**config.mk**
```make
export PLATFORM = ihp-sg13g2
export DESIGN_NAME = regfile_write_arbiter
export DESIGN_NICKNAME = d
export VERILOG_FILES = /design/src/rtl/regfile_write_arbiter.sv
export SDC_FILE = /design/constraint.sdc
export NUM_CORES = 1
export LEC_CHECK = 0
export ABC_AREA = 1
export BUFFER_PORTS_ARGS = -buffer_cell sg13g2_buf_1
export CORE_MARGIN = 20
export CORE_UTILIZATION = 30
export DETAILED_ROUTE_END_ITERATION = 8
export MAX_ROUTING_LAYER = Metal4
export PLACE_DENSITY = 0.47
export SETUP_SLACK_MARGIN = 0.2
export SYNTH_ARGS = -nofsm -noshare
export SYNTH_HDL_FRONTEND = slang
export SYNTH_SLANG_ARGS = --single-unit
```
**constraint.sdc**
```tcl
create_clock -name clk -period 1.8 [get_ports clk]
set_input_delay 0.36 -clock clk [delete_from_list [all_inputs] [get_ports clk]]
set_output_delay 0.36 -clock clk [all_outputs]
set_load 0.05 [all_outputs]
```
**src/rtl/regfile_write_arbiter.sv**
```systemverilog
// -----------------------------------------------------------------------------
// regfile_write_arbiter
//
// Purpose:
//   Merges ALU and load writebacks onto the single Registers_32 write port.
//   Each requester owns a one-entry holding buffer. Each cycle, one valid
//   buffer is granted. The granted entry is written to the register file on
//   the following cycle through registered RegWrite/WriteReg/WriteRegData.
//   An entry that targets register 0 is consumed without a write.
//
// Configuration:
//   REGFILE_WR_ROUND_ROBIN_EN
//     undefined (default) : fixed priority, the Mem buffer beats the Alu buffer
//     defined             : a 1-bit round-robin pointer favours the requester
//                           that was not granted last
//
// Ports:
//   clk          in   1   system clock, rising edge
//   reset_n      in   1   synchronous active-low reset
//   AluValid     in   1   ALU writeback request
//   AluReg       in   5   ALU destination register
//   AluData      in  32   ALU result
//   AluReady     out  1   ALU request accepted this cycle when AluValid=1
//   MemValid     in   1   load writeback request
//   MemReg       in   5   load destination register
//   MemData      in  32   load data
//   MemReady     out  1   load request accepted this cycle when MemValid=1
//   RegWrite     out  1   register-file write enable
//   WriteReg     out  5   register-file write address
//   WriteRegData out 32   register-file write data
//   Idle         out  1   both buffers empty and no write issuing
// -----------------------------------------------------------------------------
module regfile_write_arbiter (
    input  logic        clk,
    input  logic        reset_n,
    input  logic        AluValid,
    input  logic [4:0]  AluReg,
    input  logic [31:0] AluData,
    output logic        AluReady,
    input  logic        MemValid,
    input  logic [4:0]  MemReg,
    input  logic [31:0] MemData,
    output logic        MemReady,
    output logic        RegWrite,
    output logic [4:0]  WriteReg,
    output logic [31:0] WriteRegData,
    output logic        Idle
);

    // Holding buffers
    logic        alu_vld_q, alu_vld_d;
    logic [4:0]  alu_reg_q, alu_reg_d;
    logic [31:0] alu_data_q, alu_data_d;
    logic        mem_vld_q, mem_vld_d;
    logic [4:0]  mem_reg_q, mem_reg_d;
    logic [31:0] mem_data_q, mem_data_d;

    // Register-file write port
    logic        wr_en_q, wr_en_d;
    logic [4:0]  wr_reg_q, wr_reg_d;
    logic [31:0] wr_data_q, wr_data_d;

    logic        grant_alu_s;
    logic        grant_mem_s;
    logic        alu_fire_s;
    logic        mem_fire_s;
    logic [4:0]  sel_reg_s;
    logic [31:0] sel_data_s;

`ifdef REGFILE_WR_ROUND_ROBIN_EN
    // 1 = Alu has priority on the next contended cycle; 0 = Mem has priority
    logic        rr_alu_pri_q, rr_alu_pri_d;

    // Round-robin grant selection
    always_comb begin
        grant_alu_s = 1'b0;
        grant_mem_s = 1'b0;
        if (alu_vld_q && mem_vld_q) begin
            if (rr_alu_pri_q) begin
                grant_alu_s = 1'b1;
            end else begin
                grant_mem_s = 1'b1;
            end
        end else if (mem_vld_q) begin
            grant_mem_s = 1'b1;
        end else if (alu_vld_q) begin
            grant_alu_s = 1'b1;
        end else begin
            grant_mem_s = 1'b0;
        end
    end

    // The pointer moves on every grant, including grants to register 0
    always_comb begin
        rr_alu_pri_d = rr_alu_pri_q;
        if (grant_mem_s) begin
            rr_alu_pri_d = 1'b1;
        end else if (grant_alu_s) begin
            rr_alu_pri_d = 1'b0;
        end else begin
            rr_alu_pri_d = rr_alu_pri_q;
        end
    end

    // Pointer register; reset points at Mem
    always_ff @(posedge clk) begin
        if (!reset_n) begin
            rr_alu_pri_q <= 1'b0;
        end else begin
            rr_alu_pri_q <= rr_alu_pri_d;
        end
    end
`else
    // Fixed-priority grant selection: Mem beats Alu
    always_comb begin
        grant_alu_s = 1'b0;
        grant_mem_s = 1'b0;
        if (mem_vld_q) begin
            grant_mem_s = 1'b1;
        end else if (alu_vld_q) begin
            grant_alu_s = 1'b1;
        end else begin
            grant_mem_s = 1'b0;
        end
    end
`endif

    // Ready depends only on buffer state and grant, never on the request inputs
    assign AluReady   = reset_n & (~alu_vld_q | grant_alu_s);
    assign MemReady   = reset_n & (~mem_vld_q | grant_mem_s);
    assign alu_fire_s = AluValid & AluReady;
    assign mem_fire_s = MemValid & MemReady;

    assign sel_reg_s  = grant_mem_s ? mem_reg_q  : alu_reg_q;
    assign sel_data_s = grant_mem_s ? mem_data_q : alu_data_q;

    // Buffer next state: a same-edge transfer refills, otherwise a grant empties
    always_comb begin
        alu_vld_d  = alu_vld_q;
        alu_reg_d  = alu_reg_q;
        alu_data_d = alu_data_q;
        mem_vld_d  = mem_vld_q;
        mem_reg_d  = mem_reg_q;
        mem_data_d = mem_data_q;
        if (alu_fire_s) begin
            alu_vld_d  = 1'b1;
            alu_reg_d  = AluReg;
            alu_data_d = AluData;
        end else if (grant_alu_s) begin
            alu_vld_d  = 1'b0;
        end else begin
            alu_vld_d  = alu_vld_q;
        end
        if (mem_fire_s) begin
            mem_vld_d  = 1'b1;
            mem_reg_d  = MemReg;
            mem_data_d = MemData;
        end else if (grant_mem_s) begin
            mem_vld_d  = 1'b0;
        end else begin
            mem_vld_d  = mem_vld_q;
        end
    end

    // Write port next state: register 0 grants are dropped and the address/data hold
    always_comb begin
        wr_en_d   = (grant_mem_s | grant_alu_s) & (sel_reg_s != 5'd0);
        wr_reg_d  = wr_reg_q;
        wr_data_d = wr_data_q;
        if (wr_en_d) begin
            wr_reg_d  = sel_reg_s;
            wr_data_d = sel_data_s;
        end else begin
            wr_reg_d  = wr_reg_q;
            wr_data_d = wr_data_q;
        end
    end

    // State registers with synchronous active-low reset
    always_ff @(posedge clk) begin
        if (!reset_n) begin
            alu_vld_q  <= 1'b0;
            alu_reg_q  <= 5'd0;
            alu_data_q <= 32'd0;
            mem_vld_q  <= 1'b0;
            mem_reg_q  <= 5'd0;
            mem_data_q <= 32'd0;
            wr_en_q    <= 1'b0;
            wr_reg_q   <= 5'd0;
            wr_data_q  <= 32'd0;
        end else begin
            alu_vld_q  <= alu_vld_d;
            alu_reg_q  <= alu_reg_d;
            alu_data_q <= alu_data_d;
            mem_vld_q  <= mem_vld_d;
            mem_reg_q  <= mem_reg_d;
            mem_data_q <= mem_data_d;
            wr_en_q    <= wr_en_d;
            wr_reg_q   <= wr_reg_d;
            wr_data_q  <= wr_data_d;
        end
    end

    assign RegWrite     = wr_en_q;
    assign WriteReg     = wr_reg_q;
    assign WriteRegData = wr_data_q;
    assign Idle         = ~alu_vld_q & ~mem_vld_q & ~wr_en_q;

endmodule

```
## Word level (Yosys, flattened, before mapping)

Index checks and enable logic that the tools add are counted.

| word-level totals | value |
|---|---|
| register bits after elaboration | 114 |
| input port bits | 78 |
| word-level logic and storage cells | 34 |

| operators by class | value |
|---|---|
| muxes and demuxes | 9 |
| bitwise logic cells | 13 |
| reductions and logical operators | 3 |

Operators by type and width:

| operator | count |
|---|---|
| 32-bit 2-to-1 mux | 1 |
| 1-bit AND | 7 |
| 1-bit 2-to-1 mux | 7 |
| 5-bit 2-to-1 mux | 1 |
| 5-bit nonzero test | 1 |
| 2-bit nonzero test | 2 |
| 1-bit inverter | 3 |
| 1-bit bitwise OR | 3 |

## Logic depth before layout (Yosys ltp)

Gate-level depths: netlist of the first run.

| depth | value |
|---|---|
| depth after elaboration | 6 |
| gate-level depth with buffers | 12 |

## Least setup slack after synthesis of the first run

Ideal clock, no wire load.

| path | value |
|---|---|
| path type | input to register |
| start | input reset_n |
| end | register alu_data_q[13] |
| setup time | 0.123 ns |
| arrival time | 1.301 ns |
| required time | 1.677 ns |
| slack | 0.376 ns |
| stages on the path | 8 |
| buffers on the path | 3 |
| path through | buf_2 -> inv_1 -> a21oi_1 -> nand2_1 -> buf_4 -> buf_4 -> o21ai_1 -> a21oi_1 |

| between the ends | value |
|---|---|
| word-level cells in the longest chain between the ends | 2 |

RTL lines:

| element | RTL line | source |
|---|---|---|
| from (decl) | 35 | `input logic reset_n,` |
| 1-bit AND | 129 | `assign AluReady = reset_n & (~alu_vld_q \| grant_alu_s);` |
| via AluReady | 39 | `output logic AluReady,` |
| 1-bit AND | 131 | `assign alu_fire_s = AluValid & AluReady;` |
| to (signal assigned) | 194 | `alu_data_q <= alu_data_d;` |
| to (decl) | 53 | `logic [31:0] alu_data_q, alu_data_d;` |

The timed path passes the listed nets, and every way through them passes these cells.
A chain may end at the register's enable or synchronous reset.

## Worst setup path in the final report of the first run

| path | value |
|---|---|
| start | register mem_vld_q |
| end | output AluReady |

| between the ends | value |
|---|---|
| word-level cells in the longest chain between the ends | 3 |

RTL lines:

| element | RTL line | source |
|---|---|---|
| from (decl) | 54 | `logic mem_vld_q, mem_vld_d;` |
| from (signal assigned) | 195 | `mem_vld_q <= mem_vld_d;` |
| 1-bit 2-to-1 mux | 118 | `if (mem_vld_q) begin` |
| 1-bit bitwise OR | 129 |  |
| 1-bit AND | 129 |  |
| to (decl) | 39 |  |

No other way between the ends.

==> results of run 1 <==
==> cells in the final DEF (no fill, tap or decap) <==
cell type        count
sg13g2_buf_1       181
sg13g2_tiehi       114
sg13g2_dfrbpq_1    113
sg13g2_inv_1        94
sg13g2_a21oi_1      91
sg13g2_o21ai_1      75
sg13g2_nand3_1      55
sg13g2_nand2_1      49
sg13g2_nor2b_1      49
sg13g2_buf_8        40
sg13g2_nand2b_2     29
sg13g2_nor2_1       22
sg13g2_buf_16       16
sg13g2_nand2b_1     10
sg13g2_buf_2         8
sg13g2_nand2_2       5
sg13g2_nor2_2        2
sg13g2_inv_8         1
sg13g2_dfrbpq_2      1
==> what timing repair did <==
item                       CTS  global route
setup buffers                1             0
setup endpoints to repair    1            20
resized for setup            0             3
==> kinds of logic after synthesis <==
kind of cell / count (synthesis)
other: 1
buffers and inverters: 133
AO/OA/AOI/OAI: 166
AND/OR/NAND/NOR: 221
flip-flops: 114
==> critical path: stages (launching register included) <==
cell and delay, ps:
sg13g2_dfrbpq_2 220, sg13g2_buf_8 110, sg13g2_buf_1 100, sg13g2_a21oi_1 100
sg13g2_buf_1 140, sg13g2_buf_8 110
==> flip-flops by register name (all words and copies together), names as in the netlist <==
register      cells
RegWrite          1
WriteReg          5
WriteRegData     32
alu_data_q       32
alu_reg_q         5
alu_vld_q         1
mem_data_q       32
mem_reg_q         5
mem_vld_q         1
==> synthesized netlist by cell type <==
cell type / number
sg13g2_dfrbpq_1: 114
sg13g2_o21ai_1: 75
sg13g2_nand2_2: 5
sg13g2_tiehi: 1
sg13g2_buf_8: 2
sg13g2_a21oi_1: 91
sg13g2_buf_16: 3
sg13g2_inv_8: 1
sg13g2_nor2_1: 22
sg13g2_buf_2: 11
sg13g2_inv_1: 80
sg13g2_buf_1: 30
sg13g2_nand2_1: 49
sg13g2_nor2_2: 2
sg13g2_buf_4: 6
sg13g2_nor2b_1: 49
sg13g2_nand3_1: 55
sg13g2_nand2b_1: 10
sg13g2_nand2b_2: 29
==> through the flow <==
stage	utilization (%)	hold WS, ps	instances	total power [mW]	setup WS, ps
3_3_place_gp	35.8	281	891	4.62	279
4_1_cts	40.6	127	955	8.35	208
6_report	40.6	152	955	8.28	297
5_1_grt	40.6	127	955	8.59	205
2_1_floorplan	-	269	748	4.40	376
3_5_place_dp	35.8	285	891	4.62	235
==> cell type report <==
| cell class | instances | area, um^2 |
|---|---|---|
| Clock inverter | 14 | 76.2 |
| Fill cell | 2210 | 19800 |
| Clock buffer | 49 | 1500 |
| Tie cell | 114 | 827 |
| Timing Repair Buffer | 196 | 1550 |
| Inverter | 81 | 454 |
| Sequential cell | 114 | 5590 |
| Multi-Input combinational cell | 387 | 3550 |
==> per-layer routing <==
| layer | GRT usage, % | up-vias | wire length (um) |
|---|---|---|---|
| Metal3 | 9.96 | 16 | 9990 |
| Metal5 | - | - | 0 |
| Metal2 | 13.8 | 1951 | 11400 |
| Metal1 | - | 2645 | - |
| Metal4 | 0 | 0 | 118 |
==> power by group <==
part | switching [mW] | total, mW | internal [mW]
Sequential | 0.0581 | 3.74 | 3.68
Clock | 1.04 | 3.69 | 2.65
Combinational | 0.520 | 0.844 | 0.324
==> worst paths after layout <==
path / from / endpoint / depth (start not counted)
max: mem_vld_q / AluReady / 5
min: MemData[29] / mem_data_q[29] / 3
min reg2reg: alu_data_q[20] / alu_data_q[20] / 2
max reg2reg: mem_vld_q / WriteRegData[12] / 12
==> reports/results.ini, run 1 <==
[global_route]
grt_start_max_net_pins=17
initial_antenna_violation_count=0
grt_use_total_pct=8.10
first_global_vias=5022
grt.overflow.total=0
grt_pass1_wl_um=33500

[cells_and_area]
layout-drive-gt1-share_pct=10.7
finalNetCount=1021
layout-area-overhead-vs-synth_pct=33.0
antenna_cells=0
postLayoutCellArea_mm2=0.0136

[synth]
synth_compound_area_share_pct=14.8
syn_avg_cell_area_um2=16.0
sequential_cell_area_fraction_in_the_yosys_report_pct=54.8
post_synth_xor_area_fraction_pct=0
synth.area.mux_share_pct=0
synth.ff_latch_count=114
synth_warnings=1
synth_cells=635
post_synth_num_cell_types=19
synth_simple_gate_area_share_pct=20.1
dominant_combinational_cell_family_by_area_after_synthesis=simple AND/OR/NAND/NOR gates
synth_top_area_share_pct=54.8
synth_largest_area_cell=sg13g2_dfrbpq_1
synth_area_mm2=0.0102
ys_top_cells_by_area=sg13g2_dfrbpq_1, sg13g2_a21oi_1, sg13g2_o21ai_1

[floorplanning]
initial_utilization_pct=30.5
chipWidth_um=224
design.die.area_mm2=0.0503
fp-row-count=48
total_core_area_mm2=0.0334
die_height_um=224
n_tap_cell=0
num_io_pins=119

[sta]
setup-tns-final_ps=0
finalCriticalPeriod_ps=1500
timing.clock.skew_ps=3.20
max_slew_margin_vs_limit_pct=89.9
max_freq_ghz=0.665
final_min_period_over_clock_period_pct=83.5
rsz0062_at_grt=no
setup_viol_count_final=0
hold_viol_final=0
final-max-slew-violation-count=0
max_fanout_violation_count=1
worst-slew-pin-transition_ps=253

[cts]
htreeDepth=5
clockRootBuffer=sg13g2_buf_8
worstSkewPairLatency_ps=360
clock_tree.buffer_depth=3
numCtsBuffers=49
worst_setup_hold_path_clk_slew_ps=20
tritoncts=done
holdBufCountCts=0
cts.sink_count=114

[min_path]
hold_path.class=in -> reg

[placed_design]
place.detailed.hpwl_um=16700
buffer_ports.inserted=118
placed_area_mm2=0.0120
globalplace.congestion=0.666

[outcome]
violations=fanout limit
run_status=finished with violations

[route]
routed_wl_um=21500
route.detailed.wl_per_inst_um=22.5
postRouteAntennaNets=0
drtPass1Iterations=4
vias_per_cell=4.83
detail_route.drc_violations=0
dr_total_vias=4612
detailedRoute.firstIterationViolations=95

[setup_path]
timing.setup.critical_path_class=reg -> out
timing.critical_path.fanout_max=8
cp_startpoint_kind=flop
worst-r2r-setup-slack_ps=360
worstPathRequired_ps=1440
crit_arrival_ps=1140
setup.worst_path.end_class=primary output

[power_and_ir_drop]
worst_ir_drop_vdd_v=0.0227
power.density_mw_per_mm2=611
power_leakage_nw=1290

[run]
drv.max_cap_violation_count=0

Note: power is estimated with default switching activity, not from simulation.
==> run 2, diff against run 1 <==
Clock period 1.8 ns to 1.46 ns, I/O delays scaled along.
==> run 2 against run 1 <==
The run still ends with fanout limit unresolved. Largest cell class unchanged. Critical path depth increased by 8. Global-route usage increased by 0.058 points. Clock power increased by 23%. Largest power group unchanged. Routed wire length increased by 0.42%. Worst setup slack got worse by 100 ps.
==> reports/results.ini, run 2 (same netlist as run 1, synthesis figures left out) <==
[outcome]
run_status=finished with violations
violations=fanout limit

[cts]
htreeDepth=5  ; unchanged
numCtsBuffers=49  ; unchanged
worst_setup_hold_path_clk_slew_ps=20  ; about the same
holdBufCountCts=0  ; unchanged
clockRootBuffer=sg13g2_buf_8
tritoncts=done
worstSkewPairLatency_ps=370  ; about the same
cts.sink_count=114  ; unchanged
clock_tree.buffer_depth=3  ; unchanged

[power_and_ir_drop]
worst_ir_drop_vdd_v=0.00638  ; -72%
power.density_mw_per_mm2=735  ; +20%
power_leakage_nw=1280  ; -0.56%

[route]
vias_per_cell=4.71  ; -2.6%
highest_metal_layer_with_signal_wires=Metal4
route.metal4.wl_um=137  ; +16%
drt-metal2-wl_um=11900  ; +4.9%
dr_total_vias=4602  ; -0.22%
wl_metal3_um=9510  ; -4.8%
postRouteAntennaNets=0  ; unchanged
routed_wl_um=21600  ; +0.42%
detailedRoute.firstIterationViolations=156  ; +64%
detail_route.drc_violations=0  ; unchanged
drtPass1Iterations=4  ; unchanged
route.detailed.wl_per_inst_um=22.0  ; -1.9%

[cells_and_area]
finalNetCount=1044  ; +2.3%
commonest_cells_after_routing_fill_and_taps_aside=sg13g2_buf_1, sg13g2_tiehi, sg13g2_dfrbpq_1, sg13g2_inv_1, sg13g2_a21oi_1
final_util_pct=42.0  ; +1.4 points
instances_no_fill=978  ; +2.4%
multi_input_comb_area_mm2=0.00359  ; +1.1%
antenna_cells=0  ; unchanged
layout-area-overhead-vs-synth_pct=37.6
postLayoutCellArea_mm2=0.0140  ; +3.4%
fillerInstances=2139  ; -3.2%
layout-drive-gt1-share_pct=13.2  ; +2.5 points
final_common_cell=sg13g2_buf_1
area.sequential_mm2=0.00559  ; unchanged

[sta]
hold_viol_final=0  ; unchanged
rsz0062_at_grt=yes
final_min_period_over_clock_period_pct=86.7
setup-tns-final_ps=0  ; unchanged
setup_viol_count_final=0  ; unchanged
finalCriticalPeriod_ps=1270
max_freq_ghz=0.790
final-max-slew-violation-count=0  ; unchanged
max_slew_margin_vs_limit_pct=88.2  ; -1.7 points
worst-slew-pin-transition_ps=295  ; +42.0 ps
max_fanout_violation_count=1  ; unchanged
timing.clock.skew_ps=5.96  ; +2.76 ps
final.setup.worst_slack_ps=194  ; -103 ps

[placed_design]
post-place-ws_ps=140  ; -94.9 ps
placed_cells_incl_taps=894  ; +0.34%
globalplace.congestion=0.653  ; -1.9%
buffer_ports.inserted=118  ; unchanged
place.detailed.hpwl_um=16900  ; +1.3%
placed_area_mm2=0.0120  ; +0.52%

[floorplanning]
design.die.area_mm2=0.0503  ; unchanged
num_io_pins=119  ; unchanged
n_tap_cell=0  ; unchanged
fp-row-count=48  ; unchanged
total_core_area_mm2=0.0334  ; unchanged
chipWidth_um=224  ; unchanged
initial_utilization_pct=30.5  ; unchanged
die_height_um=224  ; unchanged

[setup_path]
worst_path_largest_cell_delay_ps=200  ; -20 ps
cp_startpoint_kind=flop
setup.worst_path.end_class=flop
worst_path_most_repeated_cell=sg13g2_buf_1
worstPathRequired_ps=1700  ; +260 ps
timing.setup.critical_path_class=reg -> reg
cp_slowest_cell=sg13g2_dfrbpq_2
critical_path.cell_chain=buf_8 > buf_8 > nand2b_1 > o21ai_1 > buf_1 > buf_1 > buf_1 > buf_1 > buf_1 > buf_1 > buf_1 > nand2b_1 > a21oi_1
critical_path.top_delay_family=buffers and inverters
timing.critical_path.buf_inv=9  ; +5
crit_arrival_ps=1510  ; +370 ps
timing.critical_path.fanout_max=5  ; -3

[global_route]
grt.overflow.total=0  ; unchanged
grt_use_total_pct=8.16  ; +0.058 points
grt_start_max_net_pins=17  ; unchanged
grt_pass1_wl_um=33500  ; about the same
initial_antenna_violation_count=0  ; unchanged
first_global_vias=5078  ; +1.1%

[min_path]
hold_path.class=in -> reg

[run]
drv.max_cap_violation_count=0  ; unchanged

run 2: cell count changes in the layout (fill, tap and decap cells not counted), moves of 2 or more:
cell            before  now
sg13g2_nand2_1      49   43
sg13g2_buf_1       181  187
sg13g2_buf_4         0    2
sg13g2_buf_16       16   18
sg13g2_nand2_2       5   11
sg13g2_buf_8        40   50
sg13g2_buf_2         8   11
run 2: final timing paths:
| kind | start | to | slack (ps) | cells past startpoint |
|---|---|---|---|---|
| max reg2reg | mem_vld_q | WriteReg[0] | 190 | 13 |
| max | mem_vld_q | WriteReg[0] | 190 | 13 |
| min | MemData[30] | mem_data_q[30] | 80 | 3 |
| min reg2reg | alu_data_q[24] | alu_data_q[24] | 290 | 2 |
run 2: metrics by stage:
stage                     total power [mW]  hold WS [ps]
after floorplan                       5.43           269
after global placement                5.70           282
after detailed placement              5.70           285
after CTS                             10.3          62.0
after global routing                  10.7          54.7
final                                 10.3          84.8
run 2: repair_timing:
| item | 4_1_cts | 5_1_grt |
|---|---|---|
| setup buffers | 6 | 15 |
| setup endpoints to repair | 25 | 37 |
| gates resized for setup | 9 | 34 |
| pin swaps | 0 | 5 |
run 2: final cells by class:
class / instances / area share [%]
sequential: 114 / 39.9
multi-input combinational: 387 / 25.6
timing repair buffer: 219 / 14.1
inverter: 81 / 3.24
clock buffer: 49 / 10.7
clock inverter: 14 / 0.544
tie: 114 / 5.90
run 2: worst min-delay path, delay by kind of cell:
family          cells  cell delay [ps]
compound gates      1               40
buf+inv             2               80
run 2: power breakdown:
group | total, mW | switching, mW | internal [mW]
Clock | 4.54 | 1.27 | 3.27
Combinational | 1.15 | 0.656 | 0.496
Sequential | 4.61 | 0.0702 | 4.54
run 2: layer usage:
| metal | GRT usage (%) | vias up |
|---|---|---|
| Metal5 | - | - |
| Metal4 | 0 | 0 |
| Metal3 | 9.46 | 22 |
| Metal2 | 14.6 | 1880 |
| Metal1 | - | 2700 |
